$ cat config.mk
export PLATFORM = ihp-sg13g2
export DESIGN_NAME = body_sprite_blitter
export DESIGN_NICKNAME = d
export VERILOG_FILES = /design/src/rtl/sprite_pkg.sv /design/src/rtl/sprite_fb_addr_gen.sv /design/src/rtl/body_sprite_blitter.sv
export SDC_FILE = /design/constraint.sdc
export NUM_CORES = 1
export LEC_CHECK = 0
export BUFFER_PORTS_ARGS = -buffer_cell sg13g2_buf_4
export CORE_UTILIZATION = 45
export CTS_BUF_LIST = sg13g2_buf_4
export CTS_CLUSTER_SIZE = 4
export DETAILED_ROUTE_END_ITERATION = 6
export PLACE_DENSITY = 0.67
export SLEW_MARGIN = 0
export SYNTH_ARGS = -nofsm -noshare
export SYNTH_HDL_FRONTEND = slang
export SYNTH_SLANG_ARGS = --single-unit
$ cat constraint.sdc
create_clock -name i_clk -period 5.6 [get_ports i_clk]
set_clock_uncertainty 0.05 [all_clocks]
set_input_delay 1.12 -clock i_clk [delete_from_list [all_inputs] [get_ports i_clk]]
set_output_delay 1.12 -clock i_clk [all_outputs]
set_load 0.02 [all_outputs]
$ cat src/rtl/sprite_pkg.sv
// Shared sprite definitions: tile geometry, colour type, default
// transparent key colour and the blitter state encoding.
package sprite_pkg;

    localparam int SPRITE_DIM    = 16;
    localparam int SPRITE_PIXELS = 256;

    typedef logic [23:0] color_t;

    localparam color_t DEFAULT_KEY_COLOR = 24'h181b1d;

    typedef enum logic [1:0] {
        IDLE  = 2'd0,
        FETCH = 2'd1,
        WRITE = 2'd2,
        DONE  = 2'd3
    } blit_state_t;

endpackage

$ cat src/rtl/sprite_fb_addr_gen.sv
// Combinational frame-buffer address and clip flag for one tile pixel.
// Sums are one bit wider than the tile origin so they cannot wrap
// before the bounds compare.
module sprite_fb_addr_gen #(
    parameter int unsigned FB_WIDTH  = 640,
    parameter int unsigned FB_HEIGHT = 480,
    parameter int unsigned FB_ADDR_W = 19
) (
    input  logic [9:0]           tile_x,
    input  logic [8:0]           tile_y,
    input  logic [3:0]           row,
    input  logic [3:0]           col,
    output logic [FB_ADDR_W-1:0] fb_addr,
    output logic                 clip
);

    logic [10:0] sum_x;
    logic [9:0]  sum_y;

    // Pixel coordinates, linear address (truncated) and bounds test
    always_comb begin
        sum_x   = {1'b0, tile_x} + {7'b0, col};
        sum_y   = {1'b0, tile_y} + {6'b0, row};
        fb_addr = FB_ADDR_W'(32'(sum_y) * FB_WIDTH + 32'(sum_x));
        clip    = (32'(sum_x) >= FB_WIDTH) || (32'(sum_y) >= FB_HEIGHT);
    end

endmodule

$ cat src/rtl/body_sprite_blitter.sv
// Copies one 16x16 sprite tile from a combinational ROM into the frame
// buffer at (i_tile_x, i_tile_y), clipping pixels outside the buffer.
// Optional macro SPRITE_TRANSPARENCY_EN: pixels equal to KEY_COLOR are
// skipped like clipped pixels instead of being written.
module body_sprite_blitter
    import sprite_pkg::*;
#(
    parameter int unsigned FB_WIDTH  = 640,
    parameter int unsigned FB_HEIGHT = 480,
    parameter int unsigned FB_ADDR_W = 19,
    parameter color_t      KEY_COLOR = DEFAULT_KEY_COLOR
) (
    input  logic                 i_clk,
    input  logic                 i_rst,
    input  logic                 i_start,
    input  logic [9:0]           i_tile_x,
    input  logic [8:0]           i_tile_y,
    output logic [7:0]           o_rom_addr,
    input  logic [23:0]          i_rom_data,
    output logic                 o_fb_we,
    output logic [FB_ADDR_W-1:0] o_fb_addr,
    output logic [23:0]          o_fb_data,
    input  logic                 i_fb_ready,
    output logic                 o_busy,
    output logic                 o_done
);

    blit_state_t          state;
    logic [7:0]           idx;
    logic [9:0]           x_lat;
    logic [8:0]           y_lat;
    logic [FB_ADDR_W-1:0] gen_addr;
    logic                 clip;
    logic                 skip;
    logic                 last;

    sprite_fb_addr_gen #(
        .FB_WIDTH  (FB_WIDTH),
        .FB_HEIGHT (FB_HEIGHT),
        .FB_ADDR_W (FB_ADDR_W)
    ) u_addr_gen (
        .tile_x  (x_lat),
        .tile_y  (y_lat),
        .row     (idx[7:4]),
        .col     (idx[3:0]),
        .fb_addr (gen_addr),
        .clip    (clip)
    );

    // The ROM is read combinationally, so it is simply addressed by idx
    assign o_rom_addr = idx;
    assign last       = (idx == 8'(SPRITE_PIXELS - 1));

`ifdef SPRITE_TRANSPARENCY_EN
    // Skip pixels that fall outside the buffer or carry the key colour
    always_comb begin
        skip = clip || (i_rom_data == KEY_COLOR);
    end
`else
    logic unused_key;
    assign unused_key = ^KEY_COLOR;

    // Skip only pixels that fall outside the buffer
    always_comb begin
        skip = clip;
    end
`endif

    // Blit sequencer; all outputs are registered alongside the state
    always_ff @(posedge i_clk) begin
        if (i_rst) begin
            state     <= IDLE;
            idx       <= 8'd0;
            x_lat     <= 10'd0;
            y_lat     <= 9'd0;
            o_fb_addr <= '0;
            o_fb_data <= 24'd0;
            o_fb_we   <= 1'b0;
            o_busy    <= 1'b0;
            o_done    <= 1'b0;
        end else begin
            case (state)
                IDLE: begin
                    o_done <= 1'b0;
                    if (i_start) begin
                        x_lat  <= i_tile_x;
                        y_lat  <= i_tile_y;
                        idx    <= 8'd0;
                        o_busy <= 1'b1;
                        state  <= FETCH;
                    end
                end
                FETCH: begin
                    o_fb_addr <= gen_addr;
                    o_fb_data <= i_rom_data;
                    if (skip) begin
                        if (last) begin
                            o_done <= 1'b1;
                            state  <= DONE;
                        end else begin
                            idx <= idx + 8'd1;
                        end
                    end else begin
                        o_fb_we <= 1'b1;
                        state   <= WRITE;
                    end
                end
                WRITE: begin
                    if (i_fb_ready) begin
                        o_fb_we <= 1'b0;
                        if (last) begin
                            o_done <= 1'b1;
                            state  <= DONE;
                        end else begin
                            idx   <= idx + 8'd1;
                            state <= FETCH;
                        end
                    end
                end
                DONE: begin
                    o_done <= 1'b0;
                    o_busy <= 1'b0;
                    state  <= IDLE;
                end
                default: state <= IDLE;
            endcase
        end
    end

endmodule

==> Word-level counts from Yosys, hierarchy flattened <==
Index checks and enable logic that the tools add are counted.
{ "word_totals": {"inputBits": 47, "reg_bits": 75, "out_inout_bits": 54, "wordCells": 57} }
{ "classes": {"mux": 20, "n_addsub": 4, "reduce_logical": 12, "multipliers": 1, "n_eq_ne": 9, "magnitude_cmp": 2} }
{ "ops": {"columns": ["op", "n"], "rows": [
  ["8-bit two-way mux", 4],
  ["8-bit one-hot mux with 3 select lines", 1],
  ["19-bit by 11-bit adder with 19-bit output", 1],
  ["10-bit by 3-bit multiplier with 12-bit output (second input constant)", 1],
  ["10-bit by 4-bit adder with 11-bit output", 1],
  ["11-bit by 10-bit greater-or-equal comparator with 1-bit output (second input constant)", 1],
  ["9-bit by 4-bit adder with 10-bit output", 1],
  ["10-bit by 9-bit greater-or-equal comparator with 1-bit output (second input constant)", 1],
  ["2-bit two-way mux", 5],
  ["8-bit by 1-bit adder with 8-bit output (second input constant)", 1],
  ["8-bit == test (second input constant)", 1],
  ["2-bit != test (second input constant)", 4],
  ["2-bit one-hot mux with 4 select lines", 1],
  ["1-bit two-way mux", 6],
  ["2-bit AND reduction", 3],
  ["3-bit AND reduction", 2],
  ["2-bit == test (second input constant)", 2],
  ["1-bit one-hot mux with 2 select lines", 2],
  ["4-bit AND reduction", 1],
  ["2-bit nonzero test", 2],
  ["3-bit != test (second input constant)", 1],
  ["1-bit one-hot mux with 3 select lines", 1],
  ["3-bit nonzero test", 1],
  ["2-bit by 1-bit == test with 1-bit output (second input constant)", 1],
  ["3 further kinds", 3]
]} }

==> Longest topological paths before layout <==
Gate-level depths: netlist (run 1).
{ "depth": {"ltp_word": 5, "mapped_depth": 16, "depth_no_buf": 12} }

==> Hierarchy <==
From an unflattened synthesis (run 1), not the netlist that was laid out.
{ "unflattened": {"hier_cells": 633, "area_unflattened_um2": 8984.5} }
{ "by_module_without_submodules": {"columns": ["module", "cells_each", "n_inst", "area_each_um2"], "rows": [
  ["body_sprite_blitter", 361, 1, 6087.2],
  ["sprite_fb_addr_gen", 272, 1, 2897.3]
]} }

==> Least setup slack after synthesis (run 1) <==
Ideal clock, no wire load.
{ "synth_timing": {"path_type": "reg2reg", "start": "reg idx[5] (netlist: o_rom_addr[5])", "end": "reg o_fb_addr[17]", "setup_ns": 0.128, "stages_incl_launch_ff": 15, "arrival_time_ns": 2.051, "setup_slack_ns": 3.370, "path_buffers": 2, "cell_sequence": "dfrbpq_1 > buf_16 > xnor2_1 > xnor2_1 > nor2_1 > nor4_2 > o21ai_1 > a221oi_1 > buf_2 > nand2_2 > a221oi_1 > a221oi_1 > nor3_2 > xor2_1 > a21oi_1"} }
{ "synth_between": {"elab_chain_cells": 3} }
{ "synth_lines": {"columns": ["element", "line_no", "source"], "rows": [
  ["from (decl)", "body_sprite_blitter.sv:29", "logic [7:0] idx;"],
  ["from (signal assigned)", "body_sprite_blitter.sv:101", "idx <= idx + 8'd1;"],
  ["from (signal assigned)", "body_sprite_blitter.sv:115", "idx <= idx + 8'd1;"],
  ["9-bit by 4-bit adder with 10-bit output", "sprite_fb_addr_gen.sv:23", "sum_y = {1'b0, tile_y} + {6'b0, row};"],
  ["10-bit by 3-bit multiplier with 12-bit output", "sprite_fb_addr_gen.sv:24", "fb_addr = FB_ADDR_W'(32'(sum_y) * FB_WIDTH + 32'(sum_x));"],
  ["19-bit by 11-bit adder with 19-bit output", "sprite_fb_addr_gen.sv:24", null],
  ["to (signal assigned)", "body_sprite_blitter.sv:94", "o_fb_addr <= gen_addr;"],
  ["to (decl)", "body_sprite_blitter.sv:21", "output logic [FB_ADDR_W-1:0] o_fb_addr,"]
]} }
No other way between the ends.
A chain may end at the register's enable or synchronous reset.

==> Worst setup path after layout (run 1) <==
{ "layout_timing": {"start": "reg idx[5] (netlist: o_rom_addr[5])", "end": "reg o_fb_addr[16]"} }
Same word-level chain as after synthesis.

==> results of run 1 <==
## synth_stat cells (all sizes together), types with 8 or more instances
master,number
o21ai,40
nor2,65
a22oi,17
buf,57
nor4,8
inv,16
nand2b,9
and2,18
nand3,18
nor2b,13
a21o,10
nand2,139
dfrbpq,75
a221oi,14
or2,8
xnor2,26
a21oi,95
xor2,11
nor3,27
## worst reg2reg max path, stage by stage, from the launching register on
cell and delay [ns]:
dfrbpq_1 0.23, buf_1 0.18, xnor2_1 0.25, xnor2_1 0.36, a21oi_1 0.10, nor3_1 0.13, o21ai_1 0.09, a221oi_1 0.48
a22oi_1 0.17, nand2b_1 0.12, a221oi_1 0.22, nor3_2 0.11, nand3b_1 0.12, a21oi_1 0.09
## placed cells by master (no fill, tap or decap), drive strengths merged, types with 14 or more instances in the layout
cell,n
inv,21
nand2,139
xnor2,26
nor3,27
dfrbpq,75
nor2,65
tiehi,75
and2,18
a22oi,17
a221oi,14
a21oi,95
nand3,18
o21ai,40
buf,168
## final cells by class
type                       count  area share, %
clock inverter                 5         0.2388
timing repair buffer         151          15.98
multi-input combinational    535          43.81
tie                           75          4.776
clock buffer                  17          2.165
inverter                      16         0.7801
sequential                    75          32.24
## kinds of logic (layout without fill, tap and decap cells)
kind of cell              Yosys count  count (layout)  share of synthesized area [%]
AOI/OAI and AO/OA                 176             176                          18.91
and+or+nand+nor                   320             320                          28.69
DFF                                75              75                          39.57
other                               1              75                        0.07816
muxes                               2               2                         0.3908
buffers and inverters              73             189                          6.585
xor gates and xnor gates           37              37                          5.784
## per-layer routing
metal	track usage, %	share of wire [%]	up-vias	wire [um]
Metal1	-	-	2677	-
Metal2	22.13	57	2190	10990
Metal3	12.54	40	126	7737
Metal4	0.1419	3.3	2	649
Metal5	0	0.026	-	5
## per-stage QoR
| stage | area [sq um] | std cells |
|---|---|---|
| 2_1_floorplan | 9823 | 758 |
| 3_3_place_gp | 11120 | 852 |
| 3_5_place_dp | 11120 | 852 |
| 4_1_cts | 11400 | 874 |
| 5_1_grt | 11400 | 874 |
| 6_report | 11400 | 874 |
## state kept, by name (all words and copies together), names as in the netlist
register / count
o_rom_addr: 8
state: 2
o_fb_we: 1
x_lat: 10
o_busy: 1
y_lat: 9
o_fb_addr: 19
o_done: 1
o_fb_data: 24
## final timing paths
check / slack, ns / end / start / cells past startpoint
min reg2reg: 0.25 / y_lat[2]$_SDFFE_PP0P_ / y_lat[2]$_SDFFE_PP0P_ / 2
max reg2reg: 2.77 / o_fb_addr[16]$_SDFFE_PP0P_ / o_rom_addr[5]$_SDFFE_PP0P_ / 13
max: 2.77 / o_fb_addr[16]$_SDFFE_PP0P_ / o_rom_addr[5]$_SDFFE_PP0P_ / 13
min: 0.25 / y_lat[2]$_SDFFE_PP0P_ / y_lat[2]$_SDFFE_PP0P_ / 2
## where the power goes
part	internal, mW	switching (mW)
combinational	0.0799	0.108
clock	0.113	0.127
sequential	0.760	0.0146
==> results.txt, run 1 <==
* Result of the run: finished with violations
- The checks that failed: fanout limit.
- The tree is rooted in a buf_4.
- The layout has 1148 filler cells.
* Crit path max-delay family: compound AO/OA/AOI/OAI gates
- Counting distinct cell types in the post-synthesis netlist gives 36.
* Worst-path cell chain: buf_1 > xnor2_1 > xnor2_1 > a21oi_1 > nor3_1 > o21ai_1 > a221oi_1 > a22oi_1 > nand2b_1 > a221oi_1 > nor3_2 > nand3b_1 > a21oi_1
- Setup violations remaining at the end of the flow were counted as 0.
- Cts hold-fix bufs: 0
- At the later pin of the worst-skew pair, clock insertion delay measures 0.29 ns.
- After the last flow step, the layout net total stands at 918.
- Synthesis produced a netlist whose cell count is 684.
* Pins over their slew limit: 0
* Utilization of the core after routing: 56.97%
- CTS built an H-tree with a depth of 4.
- The first global-routing pass estimated 31.37 mm of wire.
- For this run, the leading register cell type out of synthesis is dfrbpq_1.
- Post-layout total power: 1.203 mW
- Class of the tightest hold or removal check: register to register
- For this run, the number of Yosys warnings is 1.
- The die covers 0.03192 sq mm.
- dfrbpq_1 takes more of the synthesized area than any other cell.
- Min cycle time layout: 2.828 ns
- In the routed design, unresolved DRC markers number 0.
- The initial utilization of the core area, before any placement, comes to 46.42%.
* N_taps: 0
- Clock tree from TritonCTS: built
* Ratio of final minimum period to clock period: 50.51%
- Max-cap violations in this run came to 0.
- By area the synthesized netlist is led by dfrbpq_1 (40%), nand2_1 (11%), a21oi_1 (9.0%).
- Using the TritonRoute via totals, the vias-per-cell ratio works out to 5.715.
* Clock-pin slew of the registers on the worst-case setup and hold paths: 0.04 ns
- Setup WS pre-CTS: 2.818 ns
- The detailed router finished its first iteration with 343 violations.
- Post-synthesis cell area: 0.009286 sq mm
* Least-Margin Pin Slew: 0.5446 ns
* Core outline area: 0.02001 sq mm
- The tree built by TritonCTS fans out to 75 sinks.
- After clock tree synthesis, the setup repair step added 0 buffers.
* Final HPWL from detailed placement: 15.93 mm
- Cells with a size suffix above 1 make up 14.76% of the layout.
- In this run the remaining antenna-violating nets after routing total 0.
- At the worst endpoint, the required time is 5.72 ns.
- Combined area of the multi-input logic cells: 0.004993 sq mm
- In this run the worst path has a maximum fanout of 8.
* # resized after CTS: 0
- Clk buf depth: 2
* Worst stage delay on the critical path: 0.48 ns
- Total negative setup slack: 0 ns
* Final-layout worst hold slack: 0.2488 ns
- In this run the mean area of a mapped cell was 13.58 sq um.
- FF+latch count, synth: 75
* Unrepaired setup endpoints after global routing: no
- In this run the power density over the cells is 105.5 mW/mm^2.
- Global routing finished with a remaining overflow of 0.
- Tot GR Track Use: 8.444%
- Entering global routing, the biggest net connects 17 pins.
- Overall routed net length: 19.38 mm
* Die Y: 178.7 um
- Sequential share of the synthesized area: 39.57%
- On the critical path, the stage with the largest delay is an instance of a221oi_1.
- First-pass detailed-route iteration total: 5
- Max rail drop VDD: 1.842 mV
- During placement, the flow inserted port buffers numbering 100.
- In this run the static leakage power is 588.1 nW.
- The number of buffers and inverters on the critical path is 1.
* Top cell type's share of synthesized area: 39.57%
- STA classifies the critical path endpoint as a register.
* Relative area change from synthesis to final layout: 22.72%
* Total CTS buffers: 17
* Die X: 178.7 um
- Diodes inserted: 0
* Slack of the critical path: 2.772 ns
* Worst slew margin relative to its limit: 78.28%
- Number of max-fanout violations in the final report: 1
- The number of antenna violations at the first check in global routing came to 0.
* Sequential cell area in the final layout: 0.003674 sq mm
- By startpoint and endpoint, the worst setup path is classified as register to register.
- Across all layers, the routed design uses 4995 vias.
- Based on the critical path, the design can be clocked at up to 0.3536 GHz.
* # rows: 37
- The number of hold-slack violations in the final timing report is 0.
- Vias in the first global route: 5167
- Dividing the detail-routed wire length by the instance count gives 22.18 um.
- For the worst setup path, the data arrival time is 2.94 ns.
- Global placer's final weighted congestion: 0.4897
* Type of origin of the critical path: register
- Count of pins on the block boundary: 101
No activity file was read; power rests on OpenSTA's default activity.
==> run 2, diff against run 1 <==
Settings changed: ABC_AREA set to 1, PLACE_DENSITY 0.67 to 0.71.
Clock period 5.6 ns to 2.28 ns, I/O delays scaled along.
==> results.txt, run 2 <==
- Result of the run: finished with violations
* Violations in the final reports: fanout limit, setup timing
* Vias in the first global route: 3943 (-24%)
- P per Cell Area: 309.4 mW/mm^2 (+190%)
- Crit path max-delay family: simple AND/OR/NAND/NOR gates
* Clock-pin slew of the registers on the worst-case setup and hold paths: 0.05 ns (about the same)
- The global route total overflow was 0 (unchanged).
* Total CTS buffers: 17 (unchanged)
- The fraction of layout cells with a size suffix above 1 was 22.22% (+7.5 points).
* Avg Synthesized Cell Area: 14.61 sq um (+7.6%)
- The signal on the critical path passes through xor2_1 > nand2_1 > o21ai_1 > nand2_2 > nand2_2 > nand2_2 > nand2_2 > nand3_1 > nor2_2 > nand3_1 > nand2_2 > inv_2 > o21ai_1 > xnor2_1 > xnor2_1 > nor3_2 > nand2_1 > nand2_1 > nand3_1 > a21oi_1.
- The remaining antenna violation count was 0 (unchanged).
- The aggregate routed wire length was 15.00 mm (-23%).
* Average vias per placed instance: 5.008 (-12%)
* Critical path data required time: 2.39 ns (-3.33 ns)
- Clk buf depth: 2 (unchanged)
* Post-layout total power: 3.178 mW (+160%)
- The global placement routability congestion is 0.5208 (+6.4%).
* Worst stage delay on the critical path: 0.20 ns (-0.28 ns)
- The number of antenna violations at the first check in global routing is 0 (unchanged).
- TritonCTS built the clock tree.
- The number of setup violations in the final report came to 1 (+1).
- The cell area after placement came to 0.009642 sq mm (-13%).
- Top library cells by usage in the layout, fill and taps aside: buf_4 (117), inv_1 (94), a21oi_1 (78)
- The number of max-fanout violations in the final report came to 1 (unchanged).
- The placed cell count came to 714 (-16%).
- Most instantiated cells after synthesis: a21oi_1 (82), inv_1 (80), dfrbpq_1 (75), o21ai_1 (74), nand2_1 (51)
- N_taps: 0 (unchanged)
- The wire length of the first global-routing pass is 23.71 mm (-24%).
* Total Die Area: 0.02707 sq mm (-15%)
* MaxCap Viol Count: 0 (unchanged)
- After synthesis, the largest family of logic cells by area is compound AO/OA/AOI/OAI gates.
- The number of violations reported at the end of detailed-routing iteration 0 is 193 (-44%).
- Multiplexer area fraction after synthesis: 0% (-0.39 points)
- The half-perimeter wire length of the detailed placement result came to 12.08 mm (-24%).
- Registers with the highest flip-flop counts: o_fb_data: 24 flops, o_fb_addr: 19 flops, x_lat: 10 flops
- Core outline area: 0.01611 sq mm (-19%)
- DRC violations left: 0 (unchanged)
* Post-route cell area: 0.01027 sq mm (-9.9%)
* Type of origin of the critical path: register
* Post-route insts no fill: 765 (-12%)
- Die Y: 164.5 um (-7.9%)
- Share of the synthesized netlist area taken by xor and xnor gates: 6.920% (+1.1 points)
* Most common cell type on the critical path: nand2_2
- Number of flip-flops under the largest register name: 24 (unchanged)
- The per-cell routed wire length was 19.61 um (-12%).
- The share of the synthesized area in compound gates (AO/OA/AOI/OAI) was 19.46% (+0.55 points).
- The largest net degree at the start of global routing is 17 (unchanged).
* Top_reg_cell synth: dfrbpq_1
- Effective utilization at floorplan: 46.89% (+0.47 points)
- Class of the tightest hold or removal check: input port to register
- Yosys synthesis warning count: 1 (unchanged)
- Sequential share of the synthesized area: 48.65% (+9.1 points)
- The total global-route track usage is 7.667% (-0.78 points).
- Post-synthesis cell area: 0.007552 sq mm (-19%)
- Gate Count Post-Synth: 517 (-24%)
- The fraction of the mapped netlist area in simple logic gates came to 15.74% (-13 points).
- The synthesized flop and latch total came to 75 (unchanged).
- By instance count, the leading cell after synthesis is a21oi_1.
- Clock H-tree levels: 4 (unchanged)
- Nets: 799 (-13%)
- The number of detailed-route iterations in the first pass came to 4 (-1).
* Netlist cell types: 27 (-25%)
* Worst EP arrival: 2.44 ns (-0.50 ns)
- Leakage power: 425.3 nW (-28%)
- The number of ports placed on the die boundary is 101 (unchanged).
- Unrepaired setup endpoints after global routing: yes
- The library cell used most frequently in the layout, excluding fill and tap cells, is buf_4.
* Library cell occupying the most area in the post-synthesis netlist: dfrbpq_1
- The clock latency of the later-clocked register in the worst-skew pair came to 0.29 ns (about the same).
- The antenna cell count is 0 (unchanged).
- Largest register by flop count: o_fb_data
- The final worst-path cycle share was 101.8% (+51 points).
* Buffers and inverters on the worst path: 1 (unchanged)
- From synthesis to final layout, the design area changed by 36.04%.
- Worst slew margin relative to its limit: 88.01% (+9.7 points)
- In the post-synthesis netlist, the biggest area contributors are dfrbpq_1 (49%), a21oi_1 (9.9%), o21ai_1 (8.9%).
- The worst slack at placement came to -0.1175 ns (-2.936 ns).
* Die X: 164.5 um (-7.9%)
* Slack of the critical path: -0.04113 ns (-2.813 ns)
- The critical path is of the register to register type.
- CTS placed an instance of buf_4 at the clock tree root.
- Hold Fails Final Rpt: 0 (unchanged)
* Maximum clock rate: 0.4308 GHz (+22%)
* Count of input and output buffers: 100 (unchanged)
- Number of vias in the routed layout: 3831 (-23%)
* Max rail drop VDD: 7.399 mV (+300%)
- The sink count of the clock tree is 75 (unchanged).
- The maximum fanout count along the critical path was 4 (-4).
- The worst setup path is captured at a register.
- The share of Yosys cell area claimed by the top area cell type is 48.65% (+9.1 points).
- Min cycle time layout: 2.321 ns (-0.5073 ns)
* Pins over their slew limit: 0 (unchanged)
* Least-Margin Pin Slew: 0.3007 ns (-0.2439 ns)
- The number of standard-cell rows in the floorplan was 33 (-11%).
- Crit-path slowest cell: dfrbpq_1
run 2: cell types whose count changed in the layout (fill, tap and decap cells not counted), sizes merged, moves of 11 or more:
| cell | before | now |
|---|---|---|
| a21oi | 95 | 84 |
| a221oi | 14 | 1 |
| a22oi | 17 | 1 |
| and2 | 18 | 3 |
| buf | 168 | 183 |
| inv | 21 | 96 |
| nand2 | 139 | 64 |
| nor2 | 65 | 28 |
| nor3 | 27 | 7 |
| o21ai | 40 | 74 |
run 2: through the flow:
stage               utilization (%)  hold slack [ns]  TNS (ns)
global route                  63.78           0.2301    -1.651
global placement              59.86           0.2346         0
finish                        63.78           0.2601  -0.04113
detailed placement            59.86           0.2456   -0.1970
CTS                           62.25           0.2454         0
floorplan                         -           0.2299         0
run 2: timing repair:
item                                    4_1_cts  5_1_grt
pin swaps                                     8       20
endpoints found under the setup margin        4       13
hold buffers                                  0        0
gates resized for setup                       4       28
gates cloned                                  0        0
setup buffers                                 6       13
run 2: path summary, 6_finish.rpt:
path | start | endpoint | slack [ns] | depth (start not counted)
setup / recovery | y_lat[1]$_SDFFE_PP0P_ | o_fb_addr[17]$_SDFFE_PP0P_ | -0.04 | 20
hold / removal | i_rst | o_fb_addr[17]$_SDFFE_PP0P_ | 0.26 | 2
setup reg to reg | y_lat[1]$_SDFFE_PP0P_ | o_fb_addr[17]$_SDFFE_PP0P_ | -0.04 | 20
hold reg to reg | o_done$_SDFFE_PP0P_ | o_done$_SDFFE_PP0P_ | 0.26 | 2
run 2: where the power goes:
group          switching (mW)  internal (mW)  total, mW
clock network           0.331          0.292      0.623
logic                   0.317          0.268      0.586
registers              0.0486           1.92       1.97
run 2: routing by layer:
| metal | part of all wire (%) | wire length (um) | global-route usage (%) |
|---|---|---|---|
| Metal5 | 0 | 0 | 0 |
| Metal4 | 1.8 | 272 | 0 |
| Metal3 | 46 | 6857 | 12.50 |
| Metal2 | 52 | 7871 | 18.81 |
run 2: logic make-up (layout without fill, tap and decap cells):
logic type,after synthesis,count (layout)
AOI/OAI and AO/OA,160,160
and+or+nand+nor,140,140
other,1,75
xor gates and xnor gates,36,36
DFF,75,75
buffers and inverters,105,279
run 2: layout make-up:
class	instances	area, sq um
clock inverter	15	81.65
sequential	75	3683
multi-input combinational	336	3251
fill	864	5833
timing repair buffer	166	2018
clock buffer	17	246.8
inverter	81	448.2
tie	75	544.3
==> run 3, diff against run 2 <==
Settings changed: CORE_UTILIZATION 45 to 51, PLACE_DENSITY 0.71 to 0.8.
==> results.txt, run 3 (synthesized netlist as in run 2, its figures left out) <==
- The flow ran to the end, but the final reports show violations.
- Violations in the final reports: fanout limit, setup timing
- The number of global-route vias before repair was 4156 (+5.4%).
- The initial standard-cell utilization of the core came to 53.28% (+6.4 points).
- Setup violations, final: 6 (+5)
- The clock share of power is 19.6% (about the same).
- The maximum vdd ir drop is 4.567 mV (-38%).
- Source of the worst register-to-register timing path: o_rom_addr[5]$_SDFFE_PP0P_
* Type of origin of the critical path: register
- The number of max-fanout violations in the final report came to 1 (unchanged).
- Post-layout total power: 3.200 mW (+0.66%)
* Top library cells by usage in the layout, fill and taps aside: buf_4 (117), inv_1 (94), buf_1 (89)
- The slew at the pin with the worst max-slew slack is 0.3237 ns (+0.02292 ns).
- Slack of the critical path: -0.1019 ns (-0.06077 ns)
- The total number of vias came to 4214 (+10%).
- The critical path's largest stage delay came to 0.20 ns (about the same).
- The inserted tap cell count is 0 (unchanged).
- Total Metal4 wirelength after detailed routing: 816 um (+200%)
* Startpoint of the tightest hold check path: o_done$_SDFFE_PP0P_
- GRT Residual Overflow: 0 (unchanged)
- The core outline area came to 0.01417 sq mm (-12%).
- Critical path data required time: 2.39 ns (about the same)
* First-pass detailed-route iteration total: 4 (unchanged)
* Number of cells on the worst reg-to-reg path: 19 (-5.0%)
* Number of flip-flops under the largest register name: 24 (unchanged)
* Worst Path Class, Setup: register to register
- Worst-path cell chain: xor2_1 > nand2_1 > o21ai_1 > nand2_2 > nand2_2 > nand2_2 > nand2_2 > nand3_1 > nor2_2 > nand3_1 > nand2_2 > inv_2 > o21ai_1 > xnor2_1 > xnor2_1 > nor3_2 > nand3_1 > and2_1 > a21oi_2
- Min cycle time layout: 2.382 ns (+0.06077 ns)
- The global placement routability congestion came to 0.4969 (-4.6%).
* Per-cell routed wire length: 21.45 um (+9.4%)
- Source-to-sink clock delay at the later pin of the worst-skew pair: 0.28 ns (about the same)
- Routed length on Metal3: 6.962 mm (+1.5%)
* Unrepaired setup endpoints after global routing: yes
* Root buf cell: buf_4
- Number of fill cells in the layout: 640 (-26%)
- More flip-flops sit in one register than any other, and that register is o_fb_data.
* Clock tree from TritonCTS: built
- Peak fanout along the critical path: 4 (unchanged)
* Hold EP: o_done$_SDFFE_PP0P_
- Worst EP arrival: 2.49 ns (+0.05 ns)
- Post-DRT Antenna Nets: 0 (unchanged)
* DRC violations left: 0 (unchanged)
- The final core utilization is 73.44% (+9.7 points).
- The half-perimeter wire length of the detailed placement result was 12.44 mm (+2.9%).
- P per Cell Area: 307.4 mW/mm^2 (-0.65%)
- The deepest level of the CTS H-tree is 4 (unchanged).
- Clock-pin slew of the registers on the worst-case setup and hold paths: 0.05 ns (about the same)
* Leading cell type in the layout, fill and taps excluded: buf_4
- The die width is 156.7 um (-4.8%).
* Count of input and output buffers: 100 (unchanged)
- Crit-path slowest cell: dfrbpq_2
- Combinational Power Share: 18.7% (+0.3 points)
* Num Clock Sinks: 75 (unchanged)
- The highest achievable clock rate is 0.4198 GHz (-2.6%).
- Global-route wire length before repair: 25.43 mm (+7.3%)
- Largest net degree at the start of global routing: 17 (unchanged)
- Worst slew margin relative to its limit: 87.09% (-0.91 points)
- Depth of the worst hold-timing path: 2 (unchanged)
- The most numerous cell type found on the critical path is nand2_2.
- The logic depth of the worst setup path including buffers came to 19 (-5.0%).
* Registers with the highest flip-flop counts: o_fb_data: 24 flops, o_fb_addr: 19 flops, x_lat: 10 flops
- # rows: 31 (-6.1%)
- The area growth from synthesis to layout is 37.84%.
* Crit path max-delay family: simple AND/OR/NAND/NOR gates
- Class of the tightest hold or removal check: register to register
* Hold Fails Final Rpt: 0 (unchanged)
- The overall die area is 0.02455 sq mm (-9.3%).
- Sw frac: 22.56% (+0.64 points)
- The worst register-to-register path ends at o_fb_addr[18]$_SDFFE_PP0P_.
- Overall routed net length: 16.99 mm (+13%)
- Cts hold-fix bufs: 0 (unchanged)
* Antenna violations before repair: 0 (unchanged)
* Buffers and inverters on the worst path: 1 (unchanged)
* Iter 0 DRT Violations: 200 (+3.6%)
* Cell internal pwr: 2.477 mW (-0.16%)
- Kind of capture point of the worst setup path: register
- The antenna cell count was 0 (unchanged).
- The number of max-capacitance violations reported came to 0 (unchanged).
* Ratio of final minimum period to clock period: 104.5% (+2.7 points)
* R2R Setup Slk: -0.10 ns (-0.06 ns)
- The post-route Metal2 wirelength came to 9.213 mm (+17%).
- The leakage power was 306.3 nW (-28%).
* Net load switching power: 721.8 uW (+3.6%)
- Pins over their slew limit: 0 (unchanged)
- The mean number of vias per cell is 5.321 (+6.2%).
- Clk buf depth: 2 (unchanged)
- Count of pins on the block boundary: 101 (unchanged)
- Flop pwr share: 61.7% (-0.3 points)
- Layout cell share with drive strength beyond 1: 20.96% (-1.3 points)
* Nets: 826 (+3.4%)
- The total global-route track usage came to 8.970% (+1.3 points).
* Die Y: 156.7 um (-4.8%)
* Total CTS buffers: 17 (unchanged)
run 3: how the worst max path moves through the flow:
stage / from / end / slack, ns
5_1_grt: o_rom_addr[5]$_SDFFE_PP0P_ / o_fb_addr[18]$_SDFFE_PP0P_ / -0.29
3_3_place_gp: o_rom_addr[5]$_SDFFE_PP0P_ / o_fb_addr[18]$_SDFFE_PP0P_ / 0.01
4_1_cts: x_lat[0]$_SDFFE_PP0P_ / o_rom_addr[3]$_SDFFE_PP0P_ / 0.0006
6_report: o_rom_addr[5]$_SDFFE_PP0P_ / o_fb_addr[18]$_SDFFE_PP0P_ / -0.10
2_1_floorplan: o_rom_addr[0]$_SDFFE_PP0P_ / o_fb_addr[18]$_SDFFE_PP0P_ / 0.03
3_5_place_dp: o_rom_addr[5]$_SDFFE_PP0P_ / o_fb_addr[17]$_SDFFE_PP0P_ / -0.1
run 3: what timing repair did:
item,CTS,global route
gates resized for setup,6,20
setup buffers,41,17
pin swaps,13,18
setup endpoints to repair,4,16
run 3: worst register-to-register path, stage by stage, from the launching register on:
cell      delay (ns)
dfrbpq_2        0.20
xor2_1          0.13
nand2_1         0.08
o21ai_1         0.08
nand2_2         0.10
nand2_2         0.05
nand2_2         0.05
nand2_2         0.06
nand3_1         0.15
nor2_2          0.10
nand3_1         0.14
nand2_2         0.06
inv_2           0.04
o21ai_1         0.14
xnor2_1         0.19
xnor2_1         0.15
nor3_2          0.18
nand3_1         0.14
and2_1          0.12
a21oi_2         0.05
run 3: cell type report:
class                      count  area [sq um]  share of cell area, %
clock inverter                15         81.65                 0.7844
tie                           75         544.3                  5.229
timing repair buffer         193          2163                  20.78
multi-input combinational    336          3239                  31.11
sequential                    75          3687                  35.42
clock buffer                  17         246.8                  2.371
inverter                      81         448.2                  4.305
run 3: metal layers:
| metal | track usage, % | share of wire, % | up-vias |
|---|---|---|---|
| Metal1 | - | - | 2199 |
| Metal2 | 22.81 | 54 | 1867 |
| Metal3 | 13.79 | 41 | 148 |
| Metal4 | 0.2976 | 4.8 | 0 |
| Metal5 | 0 | 0 | - |
run 3: stage by stage:
step                      area (sq um)  TNS [ns]  hold WS [ns]  worst slack [ns]  std cells
after floorplan                   8090         0        0.2299           0.03487        591
after detailed placement          9595   -0.2077        0.2403          -0.09727        706
after CTS                        10240         0        0.2518         0.0006350        779
final                            10410   -0.3068        0.2573           -0.1019        792
after global placement            9595         0        0.2372           0.01427        706
after global routing             10410    -1.997        0.2418           -0.2914        792
run 3: power groups by stage:
stage          Combinational, mW  Sequential (mW)  Clock (mW)
2_1_floorplan              0.288             2.03           0
3_3_place_gp               0.534             1.99           0
3_5_place_dp               0.549             1.99           0
4_1_cts                    0.566             1.97       0.636
5_1_grt                    0.657             1.98       0.697
6_report                   0.599             1.97       0.626
